### src/rtl/minmax_pkg.sv
// Shared types for the min/max tracker: the two-state frame FSM encoding.
package minmax_pkg;

    // COLLECT accepts samples of the current frame; RESULT holds the finished
    // frame's summary on the output port until the consumer takes it.
    typedef enum logic [0:0] {
        COLLECT = 1'b0,
        RESULT  = 1'b1
    } state_t;

endpackage : minmax_pkg

### src/rtl/minmax_tracker_if.sv
// Sample-in / result-out stream bundle of the min/max tracker.
// master = the side that produces samples and consumes results,
// slave  = the tracker itself.
interface minmax_tracker_if #(
    parameter int WIDTH     = 4,
    parameter int IDX_WIDTH = 4
);
    // Sample stream
    logic                 in_valid;
    logic                 in_ready;
    logic [WIDTH-1:0]     in_data;
    logic                 in_last;

    // Result stream
    logic                 out_valid;
    logic                 out_ready;
    logic [WIDTH-1:0]     out_max;
    logic [WIDTH-1:0]     out_min;
    logic [IDX_WIDTH-1:0] out_max_idx;
    logic [IDX_WIDTH-1:0] out_min_idx;
    logic [IDX_WIDTH:0]   out_count;
    logic                 out_overflow;

    modport master (
        output in_valid, in_data, in_last, out_ready,
        input  in_ready, out_valid, out_max, out_min,
               out_max_idx, out_min_idx, out_count, out_overflow
    );

    modport slave (
        input  in_valid, in_data, in_last, out_ready,
        output in_ready, out_valid, out_max, out_min,
               out_max_idx, out_min_idx, out_count, out_overflow
    );

endinterface : minmax_tracker_if

### src/rtl/minmax_compare.sv
// Combinational extreme-update decision for one incoming sample.
// Strict comparisons make ties keep the earliest index; the first sample of a
// frame always loads both extremes.
module minmax_compare #(
    parameter int WIDTH = 4
) (
    input  logic [WIDTH-1:0] sample_i,
    input  logic [WIDTH-1:0] max_i,
    input  logic [WIDTH-1:0] min_i,
    input  logic             first_i,
    output logic             take_max_o,
    output logic             take_min_o
);

    assign take_max_o = first_i || (sample_i > max_i);
    assign take_min_o = first_i || (sample_i < min_i);

endmodule : minmax_compare

### src/rtl/minmax_tracker.sv
// Streaming per-frame min/max finder: tracks max/min values, the index of their
// first occurrence and the saturating sample count, then presents the summary
// on a valid/ready result port for one frame at a time.
module minmax_tracker
    import minmax_pkg::*;
#(
    parameter int WIDTH     = 4,
    parameter int IDX_WIDTH = 4
) (
    input  logic              clk,
    input  logic              reset,
    minmax_tracker_if.slave   bus
);

    localparam int unsigned          FULL       = 2 ** IDX_WIDTH;
    localparam logic [IDX_WIDTH:0]   FULL_COUNT = FULL[IDX_WIDTH:0];
    localparam logic [IDX_WIDTH:0]   COUNT_ONE  = {{IDX_WIDTH{1'b0}}, 1'b1};
    localparam logic [IDX_WIDTH-1:0] IDX_SAT    = '1;

    state_t               state_q;
    logic                 first_q;
    logic [WIDTH-1:0]     max_q,     max_d;
    logic [WIDTH-1:0]     min_q,     min_d;
    logic [IDX_WIDTH-1:0] max_idx_q, max_idx_d;
    logic [IDX_WIDTH-1:0] min_idx_q, min_idx_d;
    logic [IDX_WIDTH:0]   count_q,   count_d;
    logic                 ovf_q,     ovf_d;

    logic                 accept;
    logic                 saturated;
    logic [IDX_WIDTH-1:0] cur_idx;
    logic                 take_max;
    logic                 take_min;

    // Handshake flags are pure decodes of the state register.
    assign bus.in_ready  = (state_q == COLLECT);
    assign bus.out_valid = (state_q == RESULT);
    assign accept        = bus.in_valid && (state_q == COLLECT);

    // Once count has reached 2**IDX_WIDTH, further samples share the last index.
    assign saturated = (count_q == FULL_COUNT);
    assign cur_idx   = first_q   ? '0
                     : saturated ? IDX_SAT
                     :             count_q[IDX_WIDTH-1:0];

    minmax_compare #(
        .WIDTH(WIDTH)
    ) u_compare (
        .sample_i  (bus.in_data),
        .max_i     (max_q),
        .min_i     (min_q),
        .first_i   (first_q),
        .take_max_o(take_max),
        .take_min_o(take_min)
    );

    // Next value of the extreme/index/count registers for an accepted sample.
    always_comb begin
        // NOTE: every output gets a default first so no path leaves it unassigned (no latch).
        max_d     = max_q;
        min_d     = min_q;
        max_idx_d = max_idx_q;
        min_idx_d = min_idx_q;
        count_d   = count_q;
        ovf_d     = ovf_q;
        if (accept) begin
            if (take_max) begin
                max_d     = bus.in_data;
                max_idx_d = cur_idx;
            end
            if (take_min) begin
                min_d     = bus.in_data;
                min_idx_d = cur_idx;
            end
            if (first_q) begin
                count_d = COUNT_ONE;
                ovf_d   = 1'b0;
            end else if (saturated) begin
                ovf_d   = 1'b1;
            end else begin
                count_d = count_q + COUNT_ONE;
            end
        end
    end

    // Frame FSM plus the datapath registers that feed the result port directly.
    always_ff @(posedge clk) begin
        // NOTE: non-blocking assignments so every register samples pre-edge values.
        if (reset) begin
            // NOTE: datapath registers are reset too because their reset values are visible on out_*.
            state_q   <= COLLECT;
            first_q   <= 1'b1;
            max_q     <= '0;
            min_q     <= '0;
            max_idx_q <= '0;
            min_idx_q <= '0;
            count_q   <= '0;
            ovf_q     <= 1'b0;
        end else begin
            max_q     <= max_d;
            min_q     <= min_d;
            max_idx_q <= max_idx_d;
            min_idx_q <= min_idx_d;
            count_q   <= count_d;
            ovf_q     <= ovf_d;
            case (state_q)
                COLLECT: begin
                    if (accept) begin
                        first_q <= 1'b0;
                        if (bus.in_last) begin
                            state_q <= RESULT;
                        end
                    end
                end
                RESULT: begin
                    if (bus.out_ready) begin
                        state_q <= COLLECT;
                        first_q <= 1'b1;
                    end
                end
                default: begin
                    state_q <= COLLECT;
                    first_q <= 1'b1;
                end
            endcase
        end
    end

    assign bus.out_max      = max_q;
    assign bus.out_min      = min_q;
    assign bus.out_max_idx  = max_idx_q;
    assign bus.out_min_idx  = min_idx_q;
    assign bus.out_count    = count_q;
    assign bus.out_overflow = ovf_q;

endmodule : minmax_tracker

### src/flat_wrapper.sv
// flat-port wrapper written by rule: the top's interface ports become plain ports
module minmax_tracker_flat import minmax_pkg::*;
#(
    parameter int WIDTH     = 4,
    parameter int IDX_WIDTH = 4
)
  (clk, reset, bus_in_valid, bus_in_data, bus_in_last, bus_out_ready, bus_in_ready, bus_out_valid, bus_out_max, bus_out_min, bus_out_max_idx, bus_out_min_idx, bus_out_count, bus_out_overflow);
  minmax_tracker_if #(.WIDTH(WIDTH), .IDX_WIDTH(IDX_WIDTH)) bus_i ();
  input  logic clk;
  input  logic reset;
  input wire logic [$bits(bus_i.in_valid)-1:0] bus_in_valid;
  input wire logic [$bits(bus_i.in_data)-1:0] bus_in_data;
  input wire logic [$bits(bus_i.in_last)-1:0] bus_in_last;
  input wire logic [$bits(bus_i.out_ready)-1:0] bus_out_ready;
  output wire logic [$bits(bus_i.in_ready)-1:0] bus_in_ready;
  output wire logic [$bits(bus_i.out_valid)-1:0] bus_out_valid;
  output wire logic [$bits(bus_i.out_max)-1:0] bus_out_max;
  output wire logic [$bits(bus_i.out_min)-1:0] bus_out_min;
  output wire logic [$bits(bus_i.out_max_idx)-1:0] bus_out_max_idx;
  output wire logic [$bits(bus_i.out_min_idx)-1:0] bus_out_min_idx;
  output wire logic [$bits(bus_i.out_count)-1:0] bus_out_count;
  output wire logic [$bits(bus_i.out_overflow)-1:0] bus_out_overflow;
  assign bus_i.in_valid = bus_in_valid;
  assign bus_i.in_data = bus_in_data;
  assign bus_i.in_last = bus_in_last;
  assign bus_i.out_ready = bus_out_ready;
  assign bus_in_ready = bus_i.in_ready;
  assign bus_out_valid = bus_i.out_valid;
  assign bus_out_max = bus_i.out_max;
  assign bus_out_min = bus_i.out_min;
  assign bus_out_max_idx = bus_i.out_max_idx;
  assign bus_out_min_idx = bus_i.out_min_idx;
  assign bus_out_count = bus_i.out_count;
  assign bus_out_overflow = bus_i.out_overflow;
  minmax_tracker #(.WIDTH(WIDTH), .IDX_WIDTH(IDX_WIDTH)) u_core (.clk(clk), .reset(reset), .bus(bus_i));
endmodule
### config.mk
export PLATFORM = ihp-sg13g2
export DESIGN_NAME = minmax_tracker_flat
export DESIGN_NICKNAME = d
export VERILOG_FILES = /design/src/rtl/minmax_pkg.sv /design/src/rtl/minmax_tracker_if.sv /design/src/rtl/minmax_compare.sv /design/src/rtl/minmax_tracker.sv /design/src/flat_wrapper.sv
export SDC_FILE = /design/constraint.sdc
export NUM_CORES = 1
export LEC_CHECK = 0
export BUFFER_PORTS_ARGS = -buffer_cell sg13g2_buf_2
export CORE_MARGIN = 20
export CORE_UTILIZATION = 30
export CTS_CLUSTER_SIZE = 4
export DETAILED_ROUTE_END_ITERATION = 10
export GPL_ROUTABILITY_DRIVEN = 1
export GPL_TIMING_DRIVEN = 0
export PLACE_DENSITY = 0.52
export RECOVER_POWER = 25
export SYNTH_ARGS = -nofsm -noshare
export SYNTH_HDL_FRONTEND = slang
export SYNTH_SLANG_ARGS = --single-unit
### constraint.sdc
create_clock -name clk -period 1.3 [get_ports clk]
set_input_delay 0.13 -clock clk [delete_from_list [all_inputs] [get_ports clk]]
set_output_delay 0.13 -clock clk [all_outputs]
set_load 0.02 [all_outputs]
==> results.py, run 1 <==
metrics = {
    "timing": {
        "timing.fmax_ghz": 0.854,
        "fin_skew_ns": 0.00397,
        "slew-limit-headroom_pct": 88.2,
        "timing.final.crit_share_pct": 90.1,
        "rsz0062_at_grt": "no",
        "tns_ns": 0,
        "timing.final.setup_violations": 0,
        "slew_violations": 0,
        "fanout_violations": 0,
        "hold_violations": 0,
        "fin_crit_ns": 1.17,
        "max_slew.worst_pin.slew_ns": 0.295,
    },
    "routing": {
        "first_iter_violations": 57,
        "dr_total_vias": 1105,
        "viasPerCell": 5.21,
        "detailed_route_wire_length_microns": 4710,
        "avgRoutedWirePerCell_microns": 22.2,
        "route.detailed.drc": 0,
        "firstDrtPassIters": 4,
        "final_antenna_violating_net_count": 0,
    },
    "critical_path": {
        "ff2ff_path_depth": 7,
        "critical_path.reg2reg.startpoint": "u_core.bus.out_valid$_SDFF_PP0_",
        "rrSetupSlack_ns": 0.13,
        "worstSetupEndpointType": "flip-flop",
        "timing.critical_path.from_type": "flip-flop",
        "crit_path_max_fanout": 8,
        "crit_arrival_ns": 1.25,
        "r2r-end": "u_core.bus.out_min[3]$_SDFFE_PP0P_",
        "critical_path_required_ns": 1.38,
        "criticalPathCategory": "flip-flop to flip-flop",
    },
    "final_layout": {
        "finish.net_count": 223,
        "fillCellCount": 513,
        "post-route-util_pct": 38.2,
        "syn_to_final_growth_pct": 22.3,
        "layout-drive-gt1-share_pct": 15.6,
        "num_antenna_cells": 0,
    },
    "floorplanning": {
        "io-pin-count": 33,
        "floorplan.initialDensity_pct": 31.2,
        "tapcell.inserted": 0,
        "die_h_microns": 130,
        "floorplan.die_area_sq_mm": 0.0169,
        "die_width_microns": 130,
        "placeableCoreArea_sq_mm": 0.00776,
        "fp-row-count": 23,
    },
    "global_routing": {
        "grt_usage_pct": 4.04,
        "antenna_found_initial": 0,
        "grt_first_pass_wirelength_microns": 7490,
        "grt-ovfl-total": 0,
        "grt_start_max_net_pins": 9,
        "via_count_of_the_first_global_routing_pass": 1184,
    },
    "cts": {
        "path_clk_slew_ns": 0.04,
        "ctsHoldBuffers": 0,
        "cts-htree-levels": 2,
        "numCtsBuffers": 5,
        "clkSinkCount": 24,
        "clk-insertion-delay-late_ns": 0.19,
        "cts_root_buffer": "sg13g2_buf_4",
        "post_cts.repair.setup_buffers": 0,
        "tritoncts": "built",
        "cts_buffer_depth": 2,
        "resized_gates_after_cts": 0,
    },
    "logic_synthesis": {
        "synthMuxAreaShare_pct": 11.2,
        "synth.top_cell.area_share_pct": 48.5,
        "synth.lib_cells_used.distinct": 25,
        "synth_warnings": 1,
        "synth_compound_area_share_pct": 10.2,
        "synth_area_per_cell_sq_um": 16.5,
        "synthesis.instances": 147,
        "synth_area_leaders": "sg13g2_dfrbpq_1 49%, sg13g2_mux2_1 11%, sg13g2_nor2b_1 7.9%",
        "synth_comb_area_leader": "simple AND/OR/NAND/NOR gates",
        "synth_xor_area_share_pct": 0,
        "synthSimpleGateAreaFrac_pct": 23.7,
        "yosys_register_bits": 24,
        "synth_area_leader_cell": "sg13g2_dfrbpq_1",
        "synth-main-ff-cell": "sg13g2_dfrbpq_1",
        "synthesis.area_sq_mm": 0.00242,
        "yosysSeqAreaShare_pct": 48.5,
    },
    "pwr": {
        "pwr_density_cell_mw_per_mm2": 520,
        "power.leakage_nw": 307,
        "vdd.ir_drop.worst_uv": 4360,
    },
    "place": {
        "dp.final_hpwl_microns": 3710,
        "port_buffers": 31,
        "place.gp.congestion": 0.502,
    },
    "min_path": {
        "hold-path-cell-count": 3,
        "hold_end": "u_core.bus.out_valid$_SDFF_PP0_",
        "holdCritStartpoint": "bus_in_last",
        "worstHoldPathType": "input port to flip-flop",
    },
    "outcome": {
        "outcome": "complete, no violations",
    },
    "flow_run": {
        "max_cap_violations": 0,
    },
}
[cell families (layout without fill, tap and decap cells)]
family	count (synthesis)	after routing
simple gates	65	65
compound gates	24	24
flops	24	24
buf+inv	18	60
mux	15	15
other cells	1	24
[sequential cells by signal (all words and copies together), names as in the netlist]
name / cells
u_core.bus.out_max_idx: 4
u_core.bus.out_max: 4
u_core.bus.out_min: 4
u_core.first_q: 1
u_core.bus.out_count: 5
u_core.bus.out_min_idx: 4
u_core.bus.out_valid: 1
u_core.bus.out_overflow: 1
[cell usage after synthesis, types with 2 or more instances]
master,n
sg13g2_inv_1,10
sg13g2_buf_1,2
sg13g2_nor2b_1,21
sg13g2_nand2b_1,10
sg13g2_and2_1,2
sg13g2_buf_4,2
sg13g2_mux2_1,15
sg13g2_nand3_1,4
sg13g2_a21oi_1,9
sg13g2_a221oi_1,3
sg13g2_nor3_1,6
sg13g2_o21ai_1,7
sg13g2_nor2_1,12
sg13g2_buf_2,2
sg13g2_dfrbpq_1,24
sg13g2_a22oi_1,4
sg13g2_nand4_1,2
sg13g2_nand2_1,5
[through the flow]
stage | setup WS (ns) | hold slack (ns) | instance area [sq um] | instances | power [mW]
after floorplan | 0.332 | 0.254 | 2590 | 170 | 1.19
after global placement | 0.308 | 0.306 | 2870 | 201 | 1.25
after detailed placement | 0.125 | 0.308 | 2920 | 207 | 1.25
after CTS | 0.102 | 0.125 | 2990 | 212 | 1.56
after global routing | 0.0476 | 0.142 | 2960 | 212 | 1.60
final | 0.129 | 0.130 | 2960 | 212 | 1.54
[worst max-delay path by stage]
stage                                          startpoint                                     end  depth (start not counted)  slack, ns
final                     u_core.bus.out_valid$_SDFF_PP0_      u_core.bus.out_min[3]$_SDFFE_PP0P_                          7       0.13
after detailed placement  u_core.bus.out_valid$_SDFF_PP0_      u_core.bus.out_min[3]$_SDFFE_PP0P_                          7       0.13
after global placement        u_core.first_q$_SDFFE_PP1P_      u_core.bus.out_min[3]$_SDFFE_PP0P_                          5       0.31
after floorplan           u_core.bus.out_valid$_SDFF_PP0_  u_core.bus.out_min_idx[3]$_SDFFE_PP0P_                          6       0.33
after global routing      u_core.bus.out_valid$_SDFF_PP0_      u_core.bus.out_min[3]$_SDFFE_PP0P_                          7       0.05
after CTS                 u_core.bus.out_valid$_SDFF_PP0_      u_core.bus.out_min[3]$_SDFFE_PP0P_                          7       0.10
[power by group]
group,internal [mW],switching [mW]
sequential,1.03,0.0153
combinational,0.0927,0.0993
clock,0.142,0.164
total,1.26,0.278
[metal layers]
metal,track usage [%],vias to the layer above,wire [microns]
Metal5,0,-,0
Metal2,9.86,473,2500
Metal3,6.71,10,2160
Metal4,0,0,45
Metal1,-,622,-
[placed cells by master, fill, tap and decap left out, types with 2 or more instances in the layout]
master and n:
sg13g2_inv_1 10, sg13g2_nand2b_1 10, sg13g2_nand2_1 5, sg13g2_buf_1 19, sg13g2_nand3_1 4, sg13g2_buf_4 7, sg13g2_and2_1 2, sg13g2_nor2_1 12
sg13g2_a21oi_1 9, sg13g2_tiehi 24, sg13g2_nand4_1 2, sg13g2_a22oi_1 4, sg13g2_dfrbpq_1 24, sg13g2_o21ai_1 7, sg13g2_nor2b_1 22, sg13g2_nor3_1 6
sg13g2_mux2_1 15, sg13g2_a221oi_1 3, sg13g2_buf_2 22
[critical path: stages (launching register included)]
cell             delay, ns
sg13g2_dfrbpq_1       0.23
sg13g2_nand2b_2       0.14
sg13g2_buf_8          0.08
sg13g2_buf_1          0.16
sg13g2_a21oi_2        0.06
sg13g2_o21ai_1        0.05
sg13g2_buf_4          0.16
sg13g2_mux2_1         0.17
[final cells by class]
cell class	count	area, sq um	area share, %
tie	24	174	5.88
sequential	24	1180	39.7
inverter	11	61.7	2.08
timing repair buffer	37	305	10.3
clock buffer	5	72.6	2.45
multi-input combinational	104	1090	36.8
buffer	7	85.3	2.88
(Power assumes the default switching activity.)
==> run 2, diff against run 1 <==
CTS_BUF_LIST = sg13g2_buf_2   (was not set)
==> results.py, run 2 (same netlist as run 1, synthesis figures left out) <==
metrics = {
    "pwr": {
        "vdd.ir_drop.worst_uv": 3850,
        "share_clk_of_total_power_pct": 16.2,
        "sequential_power_share_pct": 70.7,
        "pwr_density_cell_mw_per_mm2": 499,
        "intPower_mw": 1.19,
        "power.switching_fraction_pct": 18.8,
        "power_frac_comb_pct": 13.1,
        "total_switching_power_mw": 0.275,
        "fin_total_pwr_mw": 1.47,
        "power.leakage_nw": 309,
    },
    "cts": {
        "cts_buffer_depth": 2,
        "clkSinkCount": 24,
        "numCtsBuffers": 5,
        "ctsHoldBuffers": 0,
        "resized_gates_after_cts": 0,
        "cts_root_buffer": "sg13g2_buf_2",
        "clk-insertion-delay-late_ns": 0.21,
        "path_clk_slew_ns": 0.07,
        "tritoncts": "built",
        "post_cts.repair.setup_buffers": 0,
        "cts-htree-levels": 2,
    },
    "critical_path": {
        "timing.critical_path.from_type": "flip-flop",
        "crit_arrival_ns": 1.27,
        "critical_path.reg2reg.startpoint": "u_core.bus.out_valid$_SDFF_PP0_",
        "rrSetupSlack_ns": 0.13,
        "cpMaxStageDelayCell": "sg13g2_dfrbpq_1",
        "critical-path-max-stage-delay_ns": 0.24,
        "critPathTopFamily": "buffers and inverters",
        "critPathBufInv": 3,
        "criticalPathCategory": "flip-flop to flip-flop",
        "ff2ff_path_depth": 7,
        "r2r-end": "u_core.bus.out_min[3]$_SDFFE_PP0P_",
        "critical_path_required_ns": 1.40,
        "worstSetupEndpointType": "flip-flop",
        "crit_path_max_fanout": 8,
        "cp_cell_sequence": "nand2b_2, buf_8, buf_1, a21oi_2, o21ai_1, buf_4, mux2_1",
    },
    "min_path": {
        "holdCritStartpoint": "bus_in_last",
        "hold-path-cell-count": 3,
        "hold_end": "u_core.bus.out_valid$_SDFF_PP0_",
        "worstHoldPathType": "input port to flip-flop",
    },
    "place": {
        "port_buffers": 31,
        "dpl.cell_count": 207,
        "place.gp.congestion": 0.502,
        "detailed_place.area_sq_mm": 0.00292,
        "dp.final_hpwl_microns": 3710,
    },
    "final_layout": {
        "max_reg_flops": 5,
        "most-common-layout-cells": "27 x sg13g2_buf_2, 24 x sg13g2_dfrbpq_1, 24 x sg13g2_tiehi",
        "finish.net_count": 223,
        "syn_to_final_growth_pct": 21.2,
        "layout-drive-gt1-share_pct": 15.6,
        "layout_commonest_cell": "sg13g2_buf_2",
        "layout.cell_area.non_filler_sq_mm": 0.00294,
        "num_antenna_cells": 0,
        "layoutNonFillerInstCount": 212,
        "fillCellCount": 514,
    },
    "timing": {
        "timing.final.setup_violations": 0,
        "max_slew.worst_pin.slew_ns": 0.297,
        "timing.final.crit_share_pct": 90.2,
        "tns_ns": 0,
        "fin_crit_ns": 1.17,
        "fanout_violations": 0,
        "fin_skew_ns": 0.00823,
        "hold_violations": 0,
        "slew_violations": 0,
        "slew-limit-headroom_pct": 88.2,
        "timing.fmax_ghz": 0.853,
        "rsz0062_at_grt": "no",
    },
    "routing": {
        "firstDrtPassIters": 4,
        "final_antenna_violating_net_count": 0,
        "first_iter_violations": 67,
        "detailed_route_wire_length_microns": 4730,
        "dr_total_vias": 1094,
        "route.detailed.drc": 0,
        "viasPerCell": 5.16,
        "avgRoutedWirePerCell_microns": 22.3,
    },
    "floorplanning": {
        "floorplan.die_area_sq_mm": 0.0169,
        "die_width_microns": 130,
        "fp-row-count": 23,
        "die_h_microns": 130,
        "floorplan.initialDensity_pct": 31.2,
        "placeableCoreArea_sq_mm": 0.00776,
        "io-pin-count": 33,
        "tapcell.inserted": 0,
    },
    "global_routing": {
        "antenna_found_initial": 0,
        "via_count_of_the_first_global_routing_pass": 1183,
        "grt_start_max_net_pins": 9,
        "grt-ovfl-total": 0,
        "grt_usage_pct": 4.04,
        "grt_first_pass_wirelength_microns": 7470,
    },
    "outcome": {
        "outcome": "complete, no violations",
    },
    "flow_run": {
        "max_cap_violations": 0,
    },
}
-- run 2: changes by cell type in the layout (fill, tap and decap cells not counted) --
cell and delta:
sg13g2_buf_2 +5, sg13g2_buf_4 -5
-- run 2: how the worst max path moves through the flow --
stage	from	end	slack, ns	cells after the start
after floorplan	u_core.bus.out_valid$_SDFF_PP0_	u_core.bus.out_min_idx[3]$_SDFFE_PP0P_	0.33	6
after global placement	u_core.first_q$_SDFFE_PP1P_	u_core.bus.out_min[3]$_SDFFE_PP0P_	0.31	5
after detailed placement	u_core.bus.out_valid$_SDFF_PP0_	u_core.bus.out_min[3]$_SDFFE_PP0P_	0.13	7
after CTS	u_core.bus.out_valid$_SDFF_PP0_	u_core.bus.out_min[3]$_SDFFE_PP0P_	0.1	7
after global routing	u_core.bus.out_valid$_SDFF_PP0_	u_core.bus.out_min[3]$_SDFFE_PP0P_	0.04	7
final	u_core.bus.out_valid$_SDFF_PP0_	u_core.bus.out_min[3]$_SDFFE_PP0P_	0.13	7
-- run 2: layer usage --
metal / track usage, % / up-vias / wire length (microns)
Metal2: 10.2 / 465 / 2580
Metal3: 6.46 / 8 / 2110
Metal5: 0 / - / 0
Metal4: 0 / 0 / 34
Metal1: - / 621 / -
-- run 2: tightest hold or removal path: cells and delay by family --
| kind | cells | cell delay [ns] |
|---|---|---|
| compound gates | 1 | 0.06 |
| buf+inv | 1 | 0.06 |
| simple gates | 1 | 0.04 |
-- run 2: power by group through the flow --
stage	sequential, mW	combinational [mW]	clock (mW)
3_3_place_gp	1.06	0.188	0
3_5_place_dp	1.06	0.195	0
2_1_floorplan	1.07	0.120	0
5_1_grt	1.04	0.212	0.273
6_report	1.04	0.192	0.238
4_1_cts	1.04	0.196	0.249
-- run 2: cell type report --
type	instances	area (sq um)	share of cell area [%]
inverters	11	61.7	2.10
plain buffers	7	85.3	2.90
flip-flops and latches	24	1180	40.0
multi-input cells	104	1090	37.1
tie cells	24	174	5.93
clock buffers	5	45.4	1.54
repair buffers	37	305	10.4
-- run 2: per-stage QoR --
stage          setup slack [ns]  hold slack [ns]  util [%]
2_1_floorplan             0.332            0.254         -
3_3_place_gp              0.308            0.306      37.0
3_5_place_dp              0.125            0.308      37.6
4_1_cts                  0.0956            0.108      38.1
5_1_grt                  0.0407            0.112      37.8
6_report                  0.128            0.112      37.8
==> run 3, diff against run 2 <==
MAX_ROUTING_LAYER = Metal4   (was not set)
==> results.py, run 3 (same netlist as run 1, synthesis figures left out) <==
metrics = {
    "final_layout": {
        "max_reg_flops": 5,
        "layout_commonest_cell": "sg13g2_buf_2",
        "layout-drive-gt1-share_pct": 15.6,
        "fillCellCount": 514,
        "syn_to_final_growth_pct": 21.2,
        "most-common-layout-cells": "27 x sg13g2_buf_2, 24 x sg13g2_dfrbpq_1, 24 x sg13g2_tiehi",
        "finish.net_count": 223,
        "num_antenna_cells": 0,
    },
    "floorplanning": {
        "floorplan.die_area_sq_mm": 0.0169,
        "die_width_microns": 130,
        "io-pin-count": 33,
        "floorplan.initialDensity_pct": 31.2,
        "fp-row-count": 23,
        "placeableCoreArea_sq_mm": 0.00776,
        "die_h_microns": 130,
        "tapcell.inserted": 0,
    },
    "cts": {
        "cts-htree-levels": 2,
        "cts_buffer_depth": 2,
        "resized_gates_after_cts": 0,
        "post_cts.repair.setup_buffers": 0,
        "clk-insertion-delay-late_ns": 0.21,
        "ctsHoldBuffers": 0,
        "clkSinkCount": 24,
        "numCtsBuffers": 5,
        "path_clk_slew_ns": 0.07,
        "tritoncts": "built",
        "cts_root_buffer": "sg13g2_buf_2",
    },
    "pwr": {
        "vdd.ir_drop.worst_uv": 3850,
        "power.leakage_nw": 309,
        "fin_total_pwr_mw": 1.47,
        "pwr_density_cell_mw_per_mm2": 500,
    },
    "critical_path": {
        "critical_path_required_ns": 1.39,
        "timing.critical_path.from_type": "flip-flop",
        "r2r-end": "u_core.bus.out_min[3]$_SDFFE_PP0P_",
        "crit_path_max_fanout": 8,
        "critical_path.reg2reg.startpoint": "u_core.bus.out_valid$_SDFF_PP0_",
        "rrSetupSlack_ns": 0.11,
        "timing.critical_path.from": "u_core.bus.out_valid$_SDFF_PP0_",
        "ff2ff_path_depth": 7,
        "criticalPathCategory": "flip-flop to flip-flop",
        "worstSetupEndpointType": "flip-flop",
        "crit_arrival_ns": 1.28,
        "crit_end": "u_core.bus.out_min[3]$_SDFFE_PP0P_",
    },
    "timing": {
        "fin_crit_ns": 1.19,
        "fin_skew_ns": 0.00816,
        "hold_violations": 0,
        "slew_violations": 0,
        "fanout_violations": 0,
        "tns_ns": 0,
        "timing.final.setup_violations": 0,
        "hold-worst-slack_ns": 0.115,
        "slew-limit-headroom_pct": 88.5,
        "timing.final.crit_share_pct": 91.3,
        "timing.fmax_ghz": 0.843,
        "max_slew.worst_pin.slew_ns": 0.289,
        "rsz0062_at_grt": "no",
    },
    "routing": {
        "final_antenna_violating_net_count": 0,
        "metal3RoutedLength_microns": 2120,
        "wl_metal4_microns": 72,
        "detailed_route_wire_length_microns": 4730,
        "dr_total_vias": 1096,
        "firstDrtPassIters": 4,
        "route.detailed.drc": 0,
        "first_iter_violations": 63,
        "avgRoutedWirePerCell_microns": 22.3,
        "viasPerCell": 5.17,
        "wl_metal2_microns": 2540,
    },
    "outcome": {
        "outcome": "complete, no violations",
    },
    "global_routing": {
        "grt_start_max_net_pins": 9,
        "via_count_of_the_first_global_routing_pass": 1195,
        "grt_usage_pct": 5.68,
        "antenna_found_initial": 0,
        "grt_first_pass_wirelength_microns": 7500,
        "grt-ovfl-total": 0,
    },
    "flow_run": {
        "max_cap_violations": 0,
    },
    "place": {
        "dp.final_hpwl_microns": 3710,
        "port_buffers": 31,
        "place.gp.congestion": 0.620,
    },
    "min_path": {
        "worstHoldPathType": "input port to flip-flop",
    },
}
[run 3: cell counts in the layout (fill, tap and decap cells not counted)]
Identical to the previous run, type by type.
[run 3: through the flow]
stage / cell area [sq um] / util [%] / setup WS, ns / cells
5_1_grt: 2940 / 37.8 / 0.0399 / 212
2_1_floorplan: 2590 / - / 0.332 / 170
4_1_cts: 2960 / 38.1 / 0.0956 / 212
6_report: 2940 / 37.8 / 0.114 / 212
3_3_place_gp: 2870 / 37.0 / 0.308 / 201
3_5_place_dp: 2920 / 37.6 / 0.125 / 207
[run 3: worst min-delay path by stage]
stage                                           endpoint  cells past startpoint  slack [ns]                                  from
floorplan                u_core.bus.out_valid$_SDFF_PP0_                      2        0.25                           bus_in_last
global placement    u_core.bus.out_overflow$_SDFFE_PP0P_                      2        0.31  u_core.bus.out_overflow$_SDFFE_PP0P_
detailed placement  u_core.bus.out_overflow$_SDFFE_PP0P_                      2        0.31  u_core.bus.out_overflow$_SDFFE_PP0P_
CTS                      u_core.bus.out_valid$_SDFF_PP0_                      3        0.11                           bus_in_last
global route             u_core.bus.out_valid$_SDFF_PP0_                      3        0.11                           bus_in_last
finish                   u_core.bus.out_valid$_SDFF_PP0_                      3        0.11                           bus_in_last
[run 3: critical path, cell delays in order (launching register included)]
cell and delay, ns:
sg13g2_dfrbpq_1 0.24, sg13g2_nand2b_2 0.14, sg13g2_buf_8 0.08, sg13g2_buf_1 0.17, sg13g2_a21oi_2 0.06, sg13g2_o21ai_1 0.05
sg13g2_buf_4 0.16, sg13g2_mux2_1 0.18
[run 3: final cells by class]
class / count / area (sq um) / area share [%]
buffer: 7 / 85.3 / 2.90
clock buffer: 5 / 45.4 / 1.54
inverter: 11 / 61.7 / 2.10
multi-input combinational: 104 / 1090 / 37.1
sequential: 24 / 1180 / 40.0
tie: 24 / 174 / 5.93
timing repair buffer: 37 / 305 / 10.4
[run 3: power breakdown]
part	switching, mW	total [mW]	internal [mW]
clock	0.161	0.239	0.0774
sequential	0.0153	1.04	1.02
combinational	0.0996	0.192	0.0928
total	0.276	1.47	1.19
[run 3: routing by layer]
| layer | part of all wire, % | GRT usage [%] | vias to the layer above |
|---|---|---|---|
| Metal3 | 45 | 6.52 | 8 |
| Metal5 | 0 | - | - |
| Metal2 | 54 | 10.2 | 467 |
| Metal4 | 1.5 | 0 | 0 |
| Metal1 | - | - | 621 |
